Note: the PDK is modified. The flow below ran on ASAP7 with modified .lib files, in which the cells' delays, pin capacitances and power were randomly rescaled. The results are therefore not those of the original ASAP7. The other PDK files (.lef, .gds, wire RC) are unchanged.

## src/rtl/wb_pkg.sv

```systemverilog
// Shared types and width helpers for the round-robin watchdog arbiter.
package wb_pkg;

    typedef enum logic {
        ARB_IDLE  = 1'b0,
        ARB_GRANT = 1'b1
    } arb_state_t;

    function automatic int gnt_width(input int n);
        return (n > 1) ? $clog2(n) : 1;
    endfunction

    // A disabled watchdog (timeout 0) still gets a 1-bit counter to keep widths legal.
    function automatic int cnt_width(input int timeout);
        return (timeout > 0) ? $clog2(timeout + 1) : 1;
    endfunction

endpackage

```

## src/rtl/wb_rr_watchdog_arbiter_rr_pick.sv

```systemverilog
// Rotating-priority picker: the first set request strictly after last_i wins,
// wrapping to the lowest set request when nothing above last_i is pending.
module rr_pick
    import wb_pkg::*;
#(
    parameter  int N = 2,
    localparam int W = gnt_width(N)
) (
    input  logic [N-1:0] req_i,
    input  logic [W-1:0] last_i,
    output logic [W-1:0] winner_o,
    output logic         valid_o
);

    logic [W-1:0] hi_idx;
    logic [W-1:0] lo_idx;
    logic         hi_found;
    logic         lo_found;

    // Scan downwards so the last hit in each class is its lowest index.
    always_comb begin
        hi_idx   = '0;
        lo_idx   = '0;
        hi_found = 1'b0;
        lo_found = 1'b0;
        for (int k = N - 1; k >= 0; k--) begin
            if (req_i[k]) begin
                lo_idx   = W'(k);
                lo_found = 1'b1;
                if (k > int'(last_i)) begin
                    hi_idx   = W'(k);
                    hi_found = 1'b1;
                end
            end
        end
        valid_o  = lo_found;
        winner_o = hi_found ? hi_idx : lo_idx;
    end

endmodule

```

## src/rtl/wb_rr_watchdog_arbiter.sv

```systemverilog
// Round-robin Wishbone arbiter that holds a grant for the whole cycle and aborts
// a grant whose strobe stays unterminated for TIMEOUT clocks.
module wb_rr_watchdog_arbiter
    import wb_pkg::*;
#(
    parameter  int MASTER_COUNT = 2,
    parameter  int TIMEOUT      = 255,
    localparam int GNT_WIDTH    = gnt_width(MASTER_COUNT)
) (
    input  logic                    clk_i,
    input  logic                    rst_ni,
    input  logic [MASTER_COUNT-1:0] cyc_i,
    input  logic                    stb_i,
    input  logic                    term_i,
    output logic [GNT_WIDTH-1:0]    gnt_o,
    output logic                    cyc_o,
    output logic                    timeout_o,
    output logic [MASTER_COUNT-1:0] mask_o
);

    localparam int                   CNT_WIDTH = cnt_width(TIMEOUT);
    localparam bit                   WDOG_EN   = (TIMEOUT > 0);
    localparam logic [CNT_WIDTH-1:0] CNT_LAST  = CNT_WIDTH'((TIMEOUT > 0) ? TIMEOUT - 1 : 0);

    arb_state_t              state_q;
    logic [GNT_WIDTH-1:0]    gnt_q;
    logic [GNT_WIDTH-1:0]    last_q;
    logic [CNT_WIDTH-1:0]    count_q;
    logic                    cyc_q;
    logic                    timeout_q;
    logic [MASTER_COUNT-1:0] mask_q;
    logic [MASTER_COUNT-1:0] mask_d;
    logic [MASTER_COUNT-1:0] eligible;
    logic [GNT_WIDTH-1:0]    winner;
    logic                    pick_valid;
    logic                    owner_active;
    logic                    stalled;
    logic                    expire;

    assign eligible     = cyc_i & ~mask_q;
    assign owner_active = cyc_i[gnt_q];
    assign stalled      = stb_i & ~term_i;
    // A release or a termination in the same cycle wins over the abort.
    assign expire = WDOG_EN && (state_q == ARB_GRANT) && owner_active && stalled
                    && (count_q == CNT_LAST);
    assign mask_d = (mask_q & cyc_i)
                    | (expire ? (MASTER_COUNT'(1) << gnt_q) : '0);

    rr_pick #(.N(MASTER_COUNT)) u_pick (
        .req_i    (eligible),
        .last_i   (last_q),
        .winner_o (winner),
        .valid_o  (pick_valid)
    );

    always_ff @(posedge clk_i or negedge rst_ni) begin
        if (!rst_ni) begin
            state_q   <= ARB_IDLE;
            gnt_q     <= '0;
            last_q    <= GNT_WIDTH'(MASTER_COUNT - 1);
            count_q   <= '0;
            cyc_q     <= 1'b0;
            timeout_q <= 1'b0;
            mask_q    <= '0;
        end else begin
            timeout_q <= 1'b0;
            mask_q    <= mask_d;
            case (state_q)
                ARB_IDLE: begin
                    if (pick_valid) begin
                        state_q <= ARB_GRANT;
                        gnt_q   <= winner;
                        last_q  <= winner;
                        cyc_q   <= 1'b1;
                        count_q <= '0;
                    end
                end
                ARB_GRANT: begin
                    if (!owner_active) begin
                        state_q <= ARB_IDLE;
                        cyc_q   <= 1'b0;
                        count_q <= '0;
                    end else if (expire) begin
                        state_q   <= ARB_IDLE;
                        cyc_q     <= 1'b0;
                        timeout_q <= 1'b1;
                        count_q   <= '0;
                    end else if (WDOG_EN && stalled) begin
                        count_q <= count_q + 1'b1;
                    end else begin
                        count_q <= '0;
                    end
                end
                default: state_q <= ARB_IDLE;
            endcase
        end
    end

    assign gnt_o     = gnt_q;
    assign cyc_o     = cyc_q;
    assign timeout_o = timeout_q;
    assign mask_o    = mask_q;

endmodule
```

## config.mk

```make
export PLATFORM = asap7
export DESIGN_NAME = wb_rr_watchdog_arbiter
export DESIGN_NICKNAME = d
export VERILOG_FILES = /design/src/rtl/wb_pkg.sv /design/src/rtl/wb_rr_watchdog_arbiter_rr_pick.sv /design/src/rtl/wb_rr_watchdog_arbiter.sv
export SDC_FILE = /design/constraint.sdc
export NUM_CORES = 1
export LEC_CHECK = 0
export ABC_CLOCK_PERIOD_IN_PS = 459
export BUFFER_PORTS_ARGS = -buffer_cell BUFx2_ASAP7_75t_R
export CORE_MARGIN = 2
export CORE_UTILIZATION = 53
export CORNER = TC
export CTS_BUF_LIST = BUFx8_ASAP7_75t_R
export CTS_CLUSTER_SIZE = 30
export DETAILED_ROUTE_END_ITERATION = 10
export PLACE_DENSITY = 0.78
export SLEW_MARGIN = 0
export SYNTH_ARGS = -nofsm -noshare
export SYNTH_HDL_FRONTEND = slang
export SYNTH_SLANG_ARGS = --single-unit
export TC_NLDM_LIB_FILES = /design/modified/asap7sc7p5t_AO_RVT_TT_nldm_211120.lib /design/modified/asap7sc7p5t_INVBUF_RVT_TT_nldm_220122.lib /design/modified/asap7sc7p5t_OA_RVT_TT_nldm_211120.lib /design/modified/asap7sc7p5t_SIMPLE_RVT_TT_nldm_211120.lib /design/modified/asap7sc7p5t_SEQ_RVT_TT_nldm_220123.lib
```

## constraint.sdc

```tcl
# times in ps, capacitances in fF
create_clock -name clk_i -period 459 [get_ports clk_i]
set_clock_uncertainty 5 [all_clocks]
set_input_delay 91.8 -clock clk_i [delete_from_list [all_inputs] [get_ports clk_i]]
set_output_delay 91.8 -clock clk_i [all_outputs]
set_load 2 [all_outputs]
```

## asap7_excerpts/config.mk

```make
# Some lines of asap7/config.mk
# The design's config.mk overrides what is set with ?=.
export DONT_USE_CELLS          = *x1p*_ASAP7* *xp*_ASAP7*
export DONT_USE_CELLS          += SDF* ICG*
export PLACE_DENSITY ?= 0.60
export MIN_ROUTING_LAYER       ?= M2
export MIN_CLK_ROUTING_LAYER   ?= M4
export MAX_ROUTING_LAYER       ?= M7
```

## asap7_excerpts/tech.lef

```lef
# Some lines of asap7/lef/asap7_tech_1x_201209.lef
LAYER M1
  TYPE ROUTING ;
  DIRECTION VERTICAL ;
  PITCH 0.036 ;
  WIDTH 0.018 ;
END M1
LAYER M2
  TYPE ROUTING ;
  DIRECTION HORIZONTAL ;
  WIDTH 0.018 ;
  PITCH 0.045 0.036 ;
END M2
LAYER M3
  TYPE ROUTING ;
  DIRECTION VERTICAL ;
  PITCH 0.036 ;
  WIDTH 0.018 ;
END M3
LAYER M4
  TYPE ROUTING ;
  DIRECTION HORIZONTAL ;
  PITCH 0.048 ;
  WIDTH 0.024 ;
END M4
LAYER M5
  TYPE ROUTING ;
  DIRECTION VERTICAL ;
  PITCH 0.048 ;
  WIDTH 0.024 ;
END M5
LAYER M6
  TYPE ROUTING ;
  DIRECTION HORIZONTAL ;
  PITCH 0.064 ;
  WIDTH 0.032 ;
END M6
LAYER M7
  TYPE ROUTING ;
  DIRECTION VERTICAL ;
  PITCH 0.064 ;
  WIDTH 0.032 ;
  TYPE ROUTING ;
  DIRECTION VERTICAL ;
END M7
# Some lines of asap7/lef/asap7sc7p5t_28_R_1x_220121a.lef
SITE asap7sc7p5t
  CLASS CORE ;
  SIZE 0.054 BY 0.270 ;
END asap7sc7p5t
```

## asap7_excerpts/setRC.tcl

```tcl
# Some lines of asap7/setRC.tcl
# Resistance in kohm and capacitance in fF, per um of wire. Final timing uses extracted values instead.
set_layer_rc -layer M2 -resistance 4.62311E-02 -capacitance 1.84542E-01
set_layer_rc -layer M3 -resistance 3.63251E-02 -capacitance 1.53955E-01
set_layer_rc -layer M4 -resistance 2.03083E-02 -capacitance 1.89434E-01
set_layer_rc -layer M5 -resistance 1.93005E-02 -capacitance 1.71593E-01
set_layer_rc -layer M6 -resistance 1.18619E-02 -capacitance 1.76146E-01
set_layer_rc -layer M7 -resistance 1.25311E-02 -capacitance 1.47030E-01
set_wire_rc -signal -resistance 3.23151E-02 -capacitance 1.73323E-01
set_wire_rc -clock -resistance 5.13971E-02 -capacitance 1.44549E-01
```

## asap7_excerpts/modified/cells.lib

```liberty
/* Modified .lib (not the original ASAP7 values) */
/* An excerpt, not the whole library; the values are the modified ones that the flow read. Cells:
   for some kinds of gate, the type with the most instances after synthesis. Some cells of the worst
   setup path after synthesis are included. Some of that path's arcs have their delay table, with
   only the index points near the path's slews and loads. Where several tables fit an arc's edges,
   the slowest sets its delay; tables that set no delay on this path are left out. The other tables
   are samples, cut to their first index points. Units and nominal conditions, the same in each
   file, are given once. Everything else is left out. */
/* /design/modified/asap7sc7p5t_AO_RVT_TT_nldm_211120.lib (modified) */
library (asap7sc7p5t_AO_RVT_TT_nldm_211120) {
  delay_model : table_lookup;
  capacitive_load_unit (1,ff);
  leakage_power_unit : "1pW";
  time_unit : "1ps";
  voltage_unit : "1V";
  input_threshold_pct_fall : 50;
  input_threshold_pct_rise : 50;
  nom_voltage : 0.7;
  output_threshold_pct_fall : 50;
  output_threshold_pct_rise : 50;
  slew_lower_threshold_pct_fall : 10;
  slew_lower_threshold_pct_rise : 10;
  slew_upper_threshold_pct_fall : 90;
  slew_upper_threshold_pct_rise : 90;
  lu_table_template (delay_template_7x7_x1) {
    variable_1 : input_net_transition;
    variable_2 : total_output_net_capacitance;
  }
  cell (AO21x1_ASAP7_75t_R) {
    area : 0.08748;
    leakage_power () {
      value : 92.2131;
    }
    pin (Y) {
      direction : output;
      function : "(A1 * A2) + (B)";
    }
    pin (A1) {
      direction : input;
      capacitance : 0.550465;
    }
    pin (A2) {
      direction : input;
      capacitance : 0.56432;
    }
    pin (B) {
      direction : input;
      capacitance : 0.56503;
    }
  }
  cell (AO21x2_ASAP7_75t_R) {
    area : 0.10206;
    pin (Y) {
      direction : output;
      function : "(A1 * A2) + (B)";
      timing () {
        related_pin : "B";
        timing_sense : positive_unate;
        timing_type : combinational;
        when : "(!A1 * A2)";
        cell_fall (delay_template_7x7_x1) {
          index_1 ("10, 20, 40, 80");
          index_2 ("1.44, 2.88");
          values ( \
            "43.4061, 49.0832", \
            "47.5787, 53.295", \
            "55.6195, 61.2658", \
            "67.4021, 73.3748" \
          );
        }
      }
    }
    pin (A1) {
      direction : input;
      capacitance : 0.550776;
    }
    pin (A2) {
      direction : input;
      capacitance : 0.566082;
    }
    pin (B) {
      direction : input;
      capacitance : 0.566722;
    }
  }
}
/* /design/modified/asap7sc7p5t_INVBUF_RVT_TT_nldm_220122.lib (modified) */
library (asap7sc7p5t_INVBUF_RVT_TT_nldm_211120) {
  lu_table_template (delay_template_7x7_x1) {
    variable_1 : input_net_transition;
    variable_2 : total_output_net_capacitance;
  }
  power_lut_template (power_template_7x7_x1) {
    variable_1 : input_transition_time;
    variable_2 : total_output_net_capacitance;
  }
  cell (INVx1_ASAP7_75t_R) {
    area : 0.04374;
    leakage_power () {
      value : 57.2979;
    }
    pin (Y) {
      direction : output;
      function : "!A";
      timing () {
        related_pin : "A";
        timing_sense : negative_unate;
        timing_type : combinational;
        cell_rise (delay_template_7x7_x1) {
          index_1 ("5, 10");
          index_2 ("0.72, 1.44, 2.88");
          values ( \
            "12.3638, 17.6158, 27.8801", \
            "15.5719, 20.7925, 30.9901" \
          );
        }
      }
      internal_power () {
        related_pin : "A";
        rise_power (power_template_7x7_x1) {
          index_1 ("5, 10, 20");
          index_2 ("0.72, 1.44");
          values ( \
            "0.134949, 0.13848", \
            "0.129023, 0.132354", \
            "0.126945, 0.129051" \
          );
        }
      }
    }
    pin (A) {
      direction : input;
      capacitance : 0.495942;
    }
  }
}
/* /design/modified/asap7sc7p5t_OA_RVT_TT_nldm_211120.lib (modified) */
library (asap7sc7p5t_OA_RVT_TT_nldm_211120) {
  lu_table_template (delay_template_7x7_x1) {
    variable_1 : input_net_transition;
    variable_2 : total_output_net_capacitance;
  }
  cell (OA211x2_ASAP7_75t_R) {
    area : 0.11664;
    leakage_power () {
      value : 150.524;
    }
    pin (Y) {
      direction : output;
      function : "(A1 * B * C) + (A2 * B * C)";
      timing () {
        related_pin : "B";
        timing_sense : positive_unate;
        timing_type : combinational;
        when : "(A1 * A2 * C)";
        cell_fall (delay_template_7x7_x1) {
          index_1 ("40, 80");
          index_2 ("1.44, 2.88");
          values ( \
            "83.0464, 89.9542", \
            "107.284, 114.384" \
          );
        }
      }
    }
    pin (A1) {
      direction : input;
      capacitance : 0.439283;
    }
    pin (A2) {
      direction : input;
      capacitance : 0.465217;
    }
    pin (B) {
      direction : input;
      capacitance : 0.354431;
    }
    pin (C) {
      direction : input;
      capacitance : 0.364009;
    }
  }
}
/* /design/modified/asap7sc7p5t_SIMPLE_RVT_TT_nldm_211120.lib (modified) */
library (asap7sc7p5t_SIMPLE_RVT_TT_nldm_211120) {
  lu_table_template (delay_template_7x7_x1) {
    variable_1 : input_net_transition;
    variable_2 : total_output_net_capacitance;
  }
  power_lut_template (power_template_7x7_x1) {
    variable_1 : input_transition_time;
    variable_2 : total_output_net_capacitance;
  }
  cell (AND2x2_ASAP7_75t_R) {
    area : 0.08748;
    leakage_power () {
      value : 124.322;
    }
    pin (Y) {
      direction : output;
      function : "(A * B)";
      timing () {
        related_pin : "A";
        timing_sense : positive_unate;
        timing_type : combinational;
        cell_rise (delay_template_7x7_x1) {
          index_1 ("5, 10");
          index_2 ("1.44, 2.88");
          values ( \
            "27.6665, 32.7681", \
            "29.391, 34.4773" \
          );
        }
      }
    }
    pin (A) {
      direction : input;
      capacitance : 0.512326;
    }
    pin (B) {
      direction : input;
      capacitance : 0.557901;
    }
  }
  cell (NAND2x1_ASAP7_75t_R) {
    area : 0.08748;
    leakage_power () {
      value : 97.622;
    }
    pin (Y) {
      direction : output;
      function : "(!A) + (!B)";
      timing () {
        related_pin : "A";
        timing_sense : negative_unate;
        timing_type : combinational;
        cell_rise (delay_template_7x7_x1) {
          index_1 ("5, 10");
          index_2 ("0.72, 1.44");
          values ( \
            "13.6978, 17.6105", \
            "15.9621, 20.0033" \
          );
        }
      }
    }
    pin (A) {
      direction : input;
      capacitance : 0.881263;
    }
    pin (B) {
      direction : input;
      capacitance : 0.881395;
    }
  }
  cell (NOR2x1_ASAP7_75t_R) {
    area : 0.08748;
    leakage_power () {
      value : 59.9058;
    }
    pin (Y) {
      direction : output;
      function : "(!A * !B)";
      timing () {
        related_pin : "A";
        timing_sense : negative_unate;
        timing_type : combinational;
        cell_rise (delay_template_7x7_x1) {
          index_1 ("5, 10, 20");
          index_2 ("0.72, 1.44");
          values ( \
            "19.182, 24.9807", \
            "22.2897, 28.1342", \
            "27.2237, 33.7271" \
          );
        }
      }
      internal_power () {
        related_pin : "B";
        rise_power (power_template_7x7_x1) {
          index_1 ("5, 10");
          index_2 ("0.72, 1.44");
          values ( \
            "0.159657, 0.162786", \
            "0.154595, 0.15941" \
          );
        }
      }
    }
    pin (A) {
      direction : input;
      capacitance : 0.761034;
    }
    pin (B) {
      direction : input;
      capacitance : 0.773057;
    }
  }
  cell (OR3x1_ASAP7_75t_R) {
    area : 0.08748;
    pin (Y) {
      direction : output;
      function : "(A) + (B) + (C)";
      timing () {
        related_pin : "A";
        timing_sense : positive_unate;
        timing_type : combinational;
        cell_fall (delay_template_7x7_x1) {
          index_1 ("40, 80");
          index_2 ("0.72, 1.44");
          values ( \
            "57.6101, 63.6258", \
            "71.0059, 77.1646" \
          );
        }
      }
    }
    pin (A) {
      direction : input;
      capacitance : 0.67432;
    }
    pin (B) {
      direction : input;
      capacitance : 0.630491;
    }
    pin (C) {
      direction : input;
      capacitance : 0.630817;
    }
  }
  cell (OR4x2_ASAP7_75t_R) {
    area : 0.11664;
    pin (Y) {
      direction : output;
      function : "(A) + (B) + (C) + (D)";
      timing () {
        related_pin : "D";
        timing_sense : positive_unate;
        timing_type : combinational;
        cell_fall (delay_template_7x7_x1) {
          index_1 ("10, 20, 40");
          index_2 ("2.88, 5.76, 11.52");
          values ( \
            "83.9705, 96.1224, 115.777", \
            "86.9992, 99.1742, 118.83", \
            "92.5337, 104.668, 124.383" \
          );
        }
      }
    }
    pin (A) {
      direction : input;
      capacitance : 0.677447;
    }
    pin (B) {
      direction : input;
      capacitance : 0.628798;
    }
    pin (C) {
      direction : input;
      capacitance : 0.625089;
    }
    pin (D) {
      direction : input;
      capacitance : 0.644941;
    }
  }
  cell (OR5x1_ASAP7_75t_R) {
    area : 0.11664;
    leakage_power () {
      value : 47.6297;
    }
    pin (Y) {
      direction : output;
      function : "(A) + (B) + (C) + (D) + (E)";
    }
    pin (A) {
      direction : input;
      capacitance : 0.588994;
    }
    pin (B) {
      direction : input;
      capacitance : 0.53542;
    }
    pin (C) {
      direction : input;
      capacitance : 0.533527;
    }
    pin (D) {
      direction : input;
      capacitance : 0.534245;
    }
    pin (E) {
      direction : input;
      capacitance : 0.576776;
    }
  }
  cell (TIEHIx1_ASAP7_75t_R) {
    area : 0.04374;
    leakage_power () {
      value : 0.780381;
    }
    pin (H) {
      direction : output;
      function : "1";
    }
  }
}
/* /design/modified/asap7sc7p5t_SEQ_RVT_TT_nldm_220123.lib (modified) */
library (asap7sc7p5t_SEQ_RVT_TT_nldm_220123) {
  lu_table_template (delay_template_7x7) {
    variable_1 : input_net_transition;
    variable_2 : total_output_net_capacitance;
  }
  power_lut_template (passive_power_template_7x1) {
    variable_1 : input_transition_time;
  }
  cell (DFFASRHQNx1_ASAP7_75t_R) {
    area : 0.37908;
    leakage_power () {
      value : 279.898;
    }
    pin (QN) {
      direction : output;
      function : "IQN";
      timing () {
        related_pin : "CLK";
        timing_sense : non_unate;
        timing_type : rising_edge;
        cell_fall (delay_template_7x7) {
          index_1 ("5, 10, 20");
          index_2 ("1.44, 2.88, 5.76");
          values ( \
            "91.8501, 106.201, 127.42", \
            "94.5755, 108.934, 130.152", \
            "99.8827, 114.244, 135.466" \
          );
        }
      }
    }
    pin (CLK) {
      direction : input;
      capacitance : 0.472157;
      internal_power () {
        when : "(!D * !RESETN * !SETN * !QN)";
        rise_power (passive_power_template_7x1) {
          index_1 ("5, 10, 20");
          values ( \
            "0.280365, 0.277313, 0.272189" \
          );
        }
      }
    }
    pin (D) {
      direction : input;
      capacitance : 0.572913;
    }
    pin (RESETN) {
      direction : input;
      capacitance : 0.754586;
    }
    pin (SETN) {
      direction : input;
      capacitance : 1.10104;
    }
    ff (IQN,IQNN) {
      clear : "!SETN";
      clocked_on : "CLK";
      next_state : "!D";
      preset : "!RESETN";
    }
  }
}
```

Results with the modified .lib:
Yosys cells after proc, flatten, opt, wreduce, memory -nomap -nowiden
Index checks and enable logic that the tools add are counted.

storage, ports and cells
  bits of input ports = 6
  word-level logic and storage cells = 51
  bits in registers = 15
  output and inout bits = 5

operators by class
  order comparisons = 2
  bitwise gates (word level) = 7
  mux-type cells = 25
  reductions and logical operators = 5
  shifts and indexed selects = 1
  equality and inequality tests = 3
  $add $sub $neg = 1

operators with widths
  kind                 count
  $mux 8               4
  $mux 1               17
  $pmux 8 s2           1
  $add 8x1->8 const B  1
  $eq 8x8->1 const B   1
  $and 2x2->2          2
  $pmux 1 s2           2
  $reduce_and 2->1     2
  $logic_and 1x1->1    3
  $ne 3x2->1 const B   1
  $lt 1x2->1 const B   1
  $mux 2               1
  $ne 2x2->1 const B   1
  $not 1->1            2
  $not 2->2            1
  $or 2x2->2           1
  $shl 1x1->2 const A  1
  $and 1x1->1          1
  $gt 1x1->1 const A   1

Longest topological paths before layout
  depth in word-level cells = 8
  mapped depth = 5
  mapped depth without buffers = 5

Cells and area by module
Synthesis repeated with hierarchy kept, for this count alone.

second synthesis, totals
  cells, all modules = 100
  area total of the unflattened synthesis = 12.991 µm²

by module, submodules not included
  module                  area each (µm²)  times used  cells each  seq. area each (µm²)
  wb_rr_watchdog_arbiter  12.728           1           97          5.686
  rr_pick                 0.262            1           3           0.000

Worst setup path after synthesis
No wires, ideal clock.

  kind = flip-flop to flip-flop
  start point = reg count_q[6]
  end point = reg count_q[3]
  period minus slack after synthesis = 492.0 ps
  setup slack = -33.0 ps
  library setup time = 12.5 ps
  arrival time = 474.5 ps
  required time = 441.5 ps
  buffers on the path = 0
  cell stages (with the launch flop) = 6
  path through = DFFASRHQNx1 OR3x1 OR5x1 OR4x2 OA211x2 AO21x2

on the way
  word-level cells in the longest chain between the ends = 5

ends and longest elaborated chain
  item                    line                          RTL
  start, declared         wb_rr_watchdog_arbiter.sv:28  logic [CNT_WIDTH-1:0] count_q;
  start signal, assigned  wb_rr_watchdog_arbiter.sv:89  count_q <= count_q + 1'b1;
  $eq 8x8->1              wb_rr_watchdog_arbiter.sv:45  && (count_q == CNT_LAST);
  $logic_and 1x1->1       wb_rr_watchdog_arbiter.sv:45
  $mux 8                  wb_rr_watchdog_arbiter.sv:83  end else if (expire) begin
  $mux 8                  wb_rr_watchdog_arbiter.sv:79  if (!owner_active) begin
  $pmux 8 s2              wb_rr_watchdog_arbiter.sv:68  case (state_q)

Every way passes these cells.
A chain may end at the register's enable or synchronous reset.

Worst setup path after layout
  start point = reg count_q[6]
  end point = reg count_q[7]

on the way
  word-level cells in the longest chain between the ends = 5
  elaborated cells on any way between the ends = 7
  those cells by class = add/sub (1); eq/ne (1); mux (4); reduce/logical (1)

ends and longest elaborated chain
  item                                                line
  $add 8x1->8 / $eq 8x8->1 (equally long branches)    wb_rr_watchdog_arbiter.sv:89, wb_rr_watchdog_arbiter.sv:45
  $mux 8 / $logic_and 1x1->1 (equally long branches)  wb_rr_watchdog_arbiter.sv:88, wb_rr_watchdog_arbiter.sv:45
  $mux 8 *                                            wb_rr_watchdog_arbiter.sv:83
  $mux 8 *                                            wb_rr_watchdog_arbiter.sv:79
  $pmux 8 s2 *                                        wb_rr_watchdog_arbiter.sv:68

Mark *: on every way between the ends. The rest lies on a longest branch, timed or not.

The excerpt's cells in the synthesized netlist
cells by type
  cell                           count  area (µm²)
  INVx1                          19     0.831
  DFFASRHQNx1                    15     5.686
  NOR2x1                         9      0.787
  AND2x2                         7      0.612
  AO21x1                         6      0.525
  OA211x2                        3      0.350
  AO21x2                         3      0.306
  OR5x1                          2      0.233
  NAND2x1                        2      0.175
  OR4x2                          1      0.117
  OR3x1                          1      0.087
  TIEHIx1                        1      0.044
  types not in the excerpt (10)  20     2.245
  total                          89     11.999

Cell delays on the worst setup path before layout
No wires, ideal clock.

launch
  kind = flip-flop to flip-flop
  clock arrival at the launching flip-flop = 0.0 ps

arc by arc
  cell         timing arc  transitions   input slew (ps)  load (fF)  arc delay (ps)  output arrival (ps)
  DFFASRHQNx1  CLK -> QN   rise -> fall  0.0              2.43       99.0            99.0
  OR3x1        A -> Y      fall -> fall  55.1             1.34       67.9            166.8
  OR5x1        E -> Y      fall -> fall  28.2             0.64       80.8            247.6
  OR4x2        D -> Y      fall -> fall  27.0             4.84       97.2            344.8
  OA211x2      B -> Y      fall -> fall  49.7             0.57       84.7            429.6
  AO21x2       B -> Y      fall -> fall  22.1             0.57       45.0            474.5

at the end point
  arrival time = 474.5 ps
  required time = 441.5 ps
  setup slack = -33.0 ps

Results with the modified .lib:
==> metrics.txt <==
static leakage 11.36 nW; H-Tree Depth 1; Yosys top cell area share 47.39%; RSZ-0062 raised after global routing yes; crit path from count_q[6]$_DFFE_PN0P_; Post-Route Utilization 73.36%; final slew viol count 0; sequential share of the synthesized area 47.39%; final setup vio count 5; Post-CTS Setup Inserts 0; Fmax achieved 2.075 GHz; clock buffer depth 2; Seq cells post-synth 15; TritonCTS clock tree built; dominant synthesized flop cell DFFASRHQNx1; routability cong. 0.5016; CTS sink count 15; CP Class flop to flop; clock power share 35.3%; initial drt markers 32; Final Hold Vio Count 0; Die H 8.758 µm; clk root buf BUFx8; most frequent cell after synthesis INVx1; hold_ws 2.231 ps; Detailed Place HPWL 180.8 µm; core area 21.56 µm²; wire length per cell 1.516 µm; main area contributors after synthesis DFFASRHQNx1 47%, INVx1 6.9%, NOR2x1 6.6%; violated checks setup timing; critical path arrival 563 ps; # diodes 0; Worst-Margin Slew 135.3 ps; total of max-cap violations 0; GR Overflow Total 0; clock-pin slew on the worst setup and hold paths 27 ps; post-route worst setup slack -22.84 ps; vias in the first global route 898; latest clock arrival within the worst-skew pair 94 ps; die area 76.70 µm²; Total GRT Usage 4.080%; sw frac 32.13%; final WL 244 µm; P per Cell Area 7129 nW/µm²; Synth Instances 89; TNS Setup -78.65 ps; Initial Util 55.64%; I/O pins 11; DRC errors left 0; Final min period 481.8 ps; cells on worst reg2reg path 5; # rows 17; Layout Nets 134; asr flop ratio synth 100.0%; CTS Hold Buffers Added 0; Critical Path Sink Type flop; worst-path fanout max 5; post_cts resized 0; mean number of vias per cell 5.938; Num CTS Buffers 3; largest net degree at the start of global routing 16; DR vias 956; First-pass DRT Iterations 3; Synth warnings 1; RR Startpoint count_q[6]$_DFFE_PN0P_; Die X-Extent 8.758 µm; most frequent cells after synthesis 19 x INVx1, 15 x DFFASRHQNx1, 9 x NOR2x1; Hold Crit Class input port to asynchronous set/reset pin; layout cell share with drive strength beyond 1 33.86%; number of port buffers 10; post-synth top area cell DFFASRHQNx1; outcome finished, violations left; Reg2Reg Setup Slack -23 ps; Avg Cell Area, Syn 0.1348 µm²; Int Pwr 0.07652 mW; Seq pwr share 35.3%; Final ANT Viol Nets 0; Peak VDD IR 4.720 mV; worst setup path endpoint count_q[7]$_DFFE_PN0P_; area grow syn2layout 31.84%; R2R Path End count_q[7]$_DFFE_PN0P_; ratio of final minimum period to clock period 105.0%; CP Data Required Time 540 ps; total power 0.1128 mW; global-route wire length before repair 407 µm; mapped cell area 12.00 µm²; count of different cell masters after synthesis 22; Slew headroom 57.73%; net load switching power 0.03624 mW; Comb power frac 29.4%; Critical Path Start Type flop
## critical path, stage by stage, from the launching register on
cell and delay (ps):
DFFASRHQNx1 105, OR3x1 64, OR5x1 87, OR4x2 89, OA211x2 79, AO21x2 46
## layer usage
| layer | vias up | global-route usage, % | wire length, µm |
|---|---|---|---|
| M7 | - | 0 | 0 |
| M6 | 0 | 0 | 0 |
| M5 | 0 | 2.461 | 15 |
| M4 | 13 | 0.6867 | 20 |
| M3 | 54 | 8.240 | 118 |
| M2 | 519 | 8.460 | 89 |
| M1 | 370 | - | - |
## power groups by stage
stage / registers [mW] / logic, mW / clock network, mW
6_report: 0.0398 / 0.0331 / 0.0398
4_1_cts: 0.0398 / 0.0333 / 0.0398
3_5_place_dp: 0.0407 / 0.0327 / 0
3_3_place_gp: 0.0404 / 0.0324 / 0
5_1_grt: 0.0401 / 0.0348 / 0.0411
2_1_floorplan: 0.0401 / 0.0238 / 0
## metrics by stage
stage / instances / instance area [µm²] / setup WS, ps
2_1_floorplan: 103 / 12.61 / -28.80
3_3_place_gp: 156 / 15.12 / -25.43
3_5_place_dp: 156 / 15.12 / -29.14
4_1_cts: 161 / 15.82 / -27.62
5_1_grt: 161 / 15.82 / -31.78
6_report: 161 / 15.82 / -22.84
## how the worst min path moves through the flow
stage,start,slack [ps],to
after global placement,rst_ni,108,timeout_o$_DFF_PN0_
after CTS,rst_ni,3,timeout_o$_DFF_PN0_
final,rst_ni,2,timeout_o$_DFF_PN0_
after detailed placement,rst_ni,109,timeout_o$_DFF_PN0_
after floorplan,rst_ni,45,last_q$_DFFE_PN1P_
after global routing,rst_ni,3,cyc_o$_DFFE_PN0P_
## sequential cells by signal (all words and copies together) (netlist names)
name,count
timeout_o,1
gnt_o,1
last_q,1
state_q,1
cyc_o,1
mask_o,2
count_q,8
## cell families after synthesis
| family | count (synthesis) | synth area share, % |
|---|---|---|
| AO/OA/AOI/OAI | 22 | 20.29 |
| other | 1 | 0.3645 |
| buffers and inverters | 19 | 6.926 |
| flip-flops | 15 | 47.39 |
| AND/OR/NAND/NOR | 32 | 25.03 |
## cells in the final DEF (no fill, tap or decap), drive strengths merged
cell / n
AO21: 9
TIEHI: 15
OR2: 1
AO22: 2
BUF: 22
AOI21: 1
OR3: 1
OR4: 3
OR5: 2
OA211: 3
NOR2: 9
AND4: 4
AO32: 2
INV: 20
OA21: 2
NAND2: 2
DFFASRHQN: 15
AND2: 7
AO221: 3
AND3: 4
## layout make-up
type	count	area, µm²
fill	117	5.745
sequential	15	5.686
multi-input combinational	55	5.540
timing repair buffer	19	1.516
tap	34	0.9914
inverter	19	0.8311
tie	15	0.6561
clock buffer	3	0.5249
clock inverter	1	0.07290
## what timing repair did
action                                  4_1_cts  5_1_grt
pin swaps                                     5        3
gates cloned                                  1        0
endpoints found under the setup margin        8        9
(Power assumes the default switching activity.)
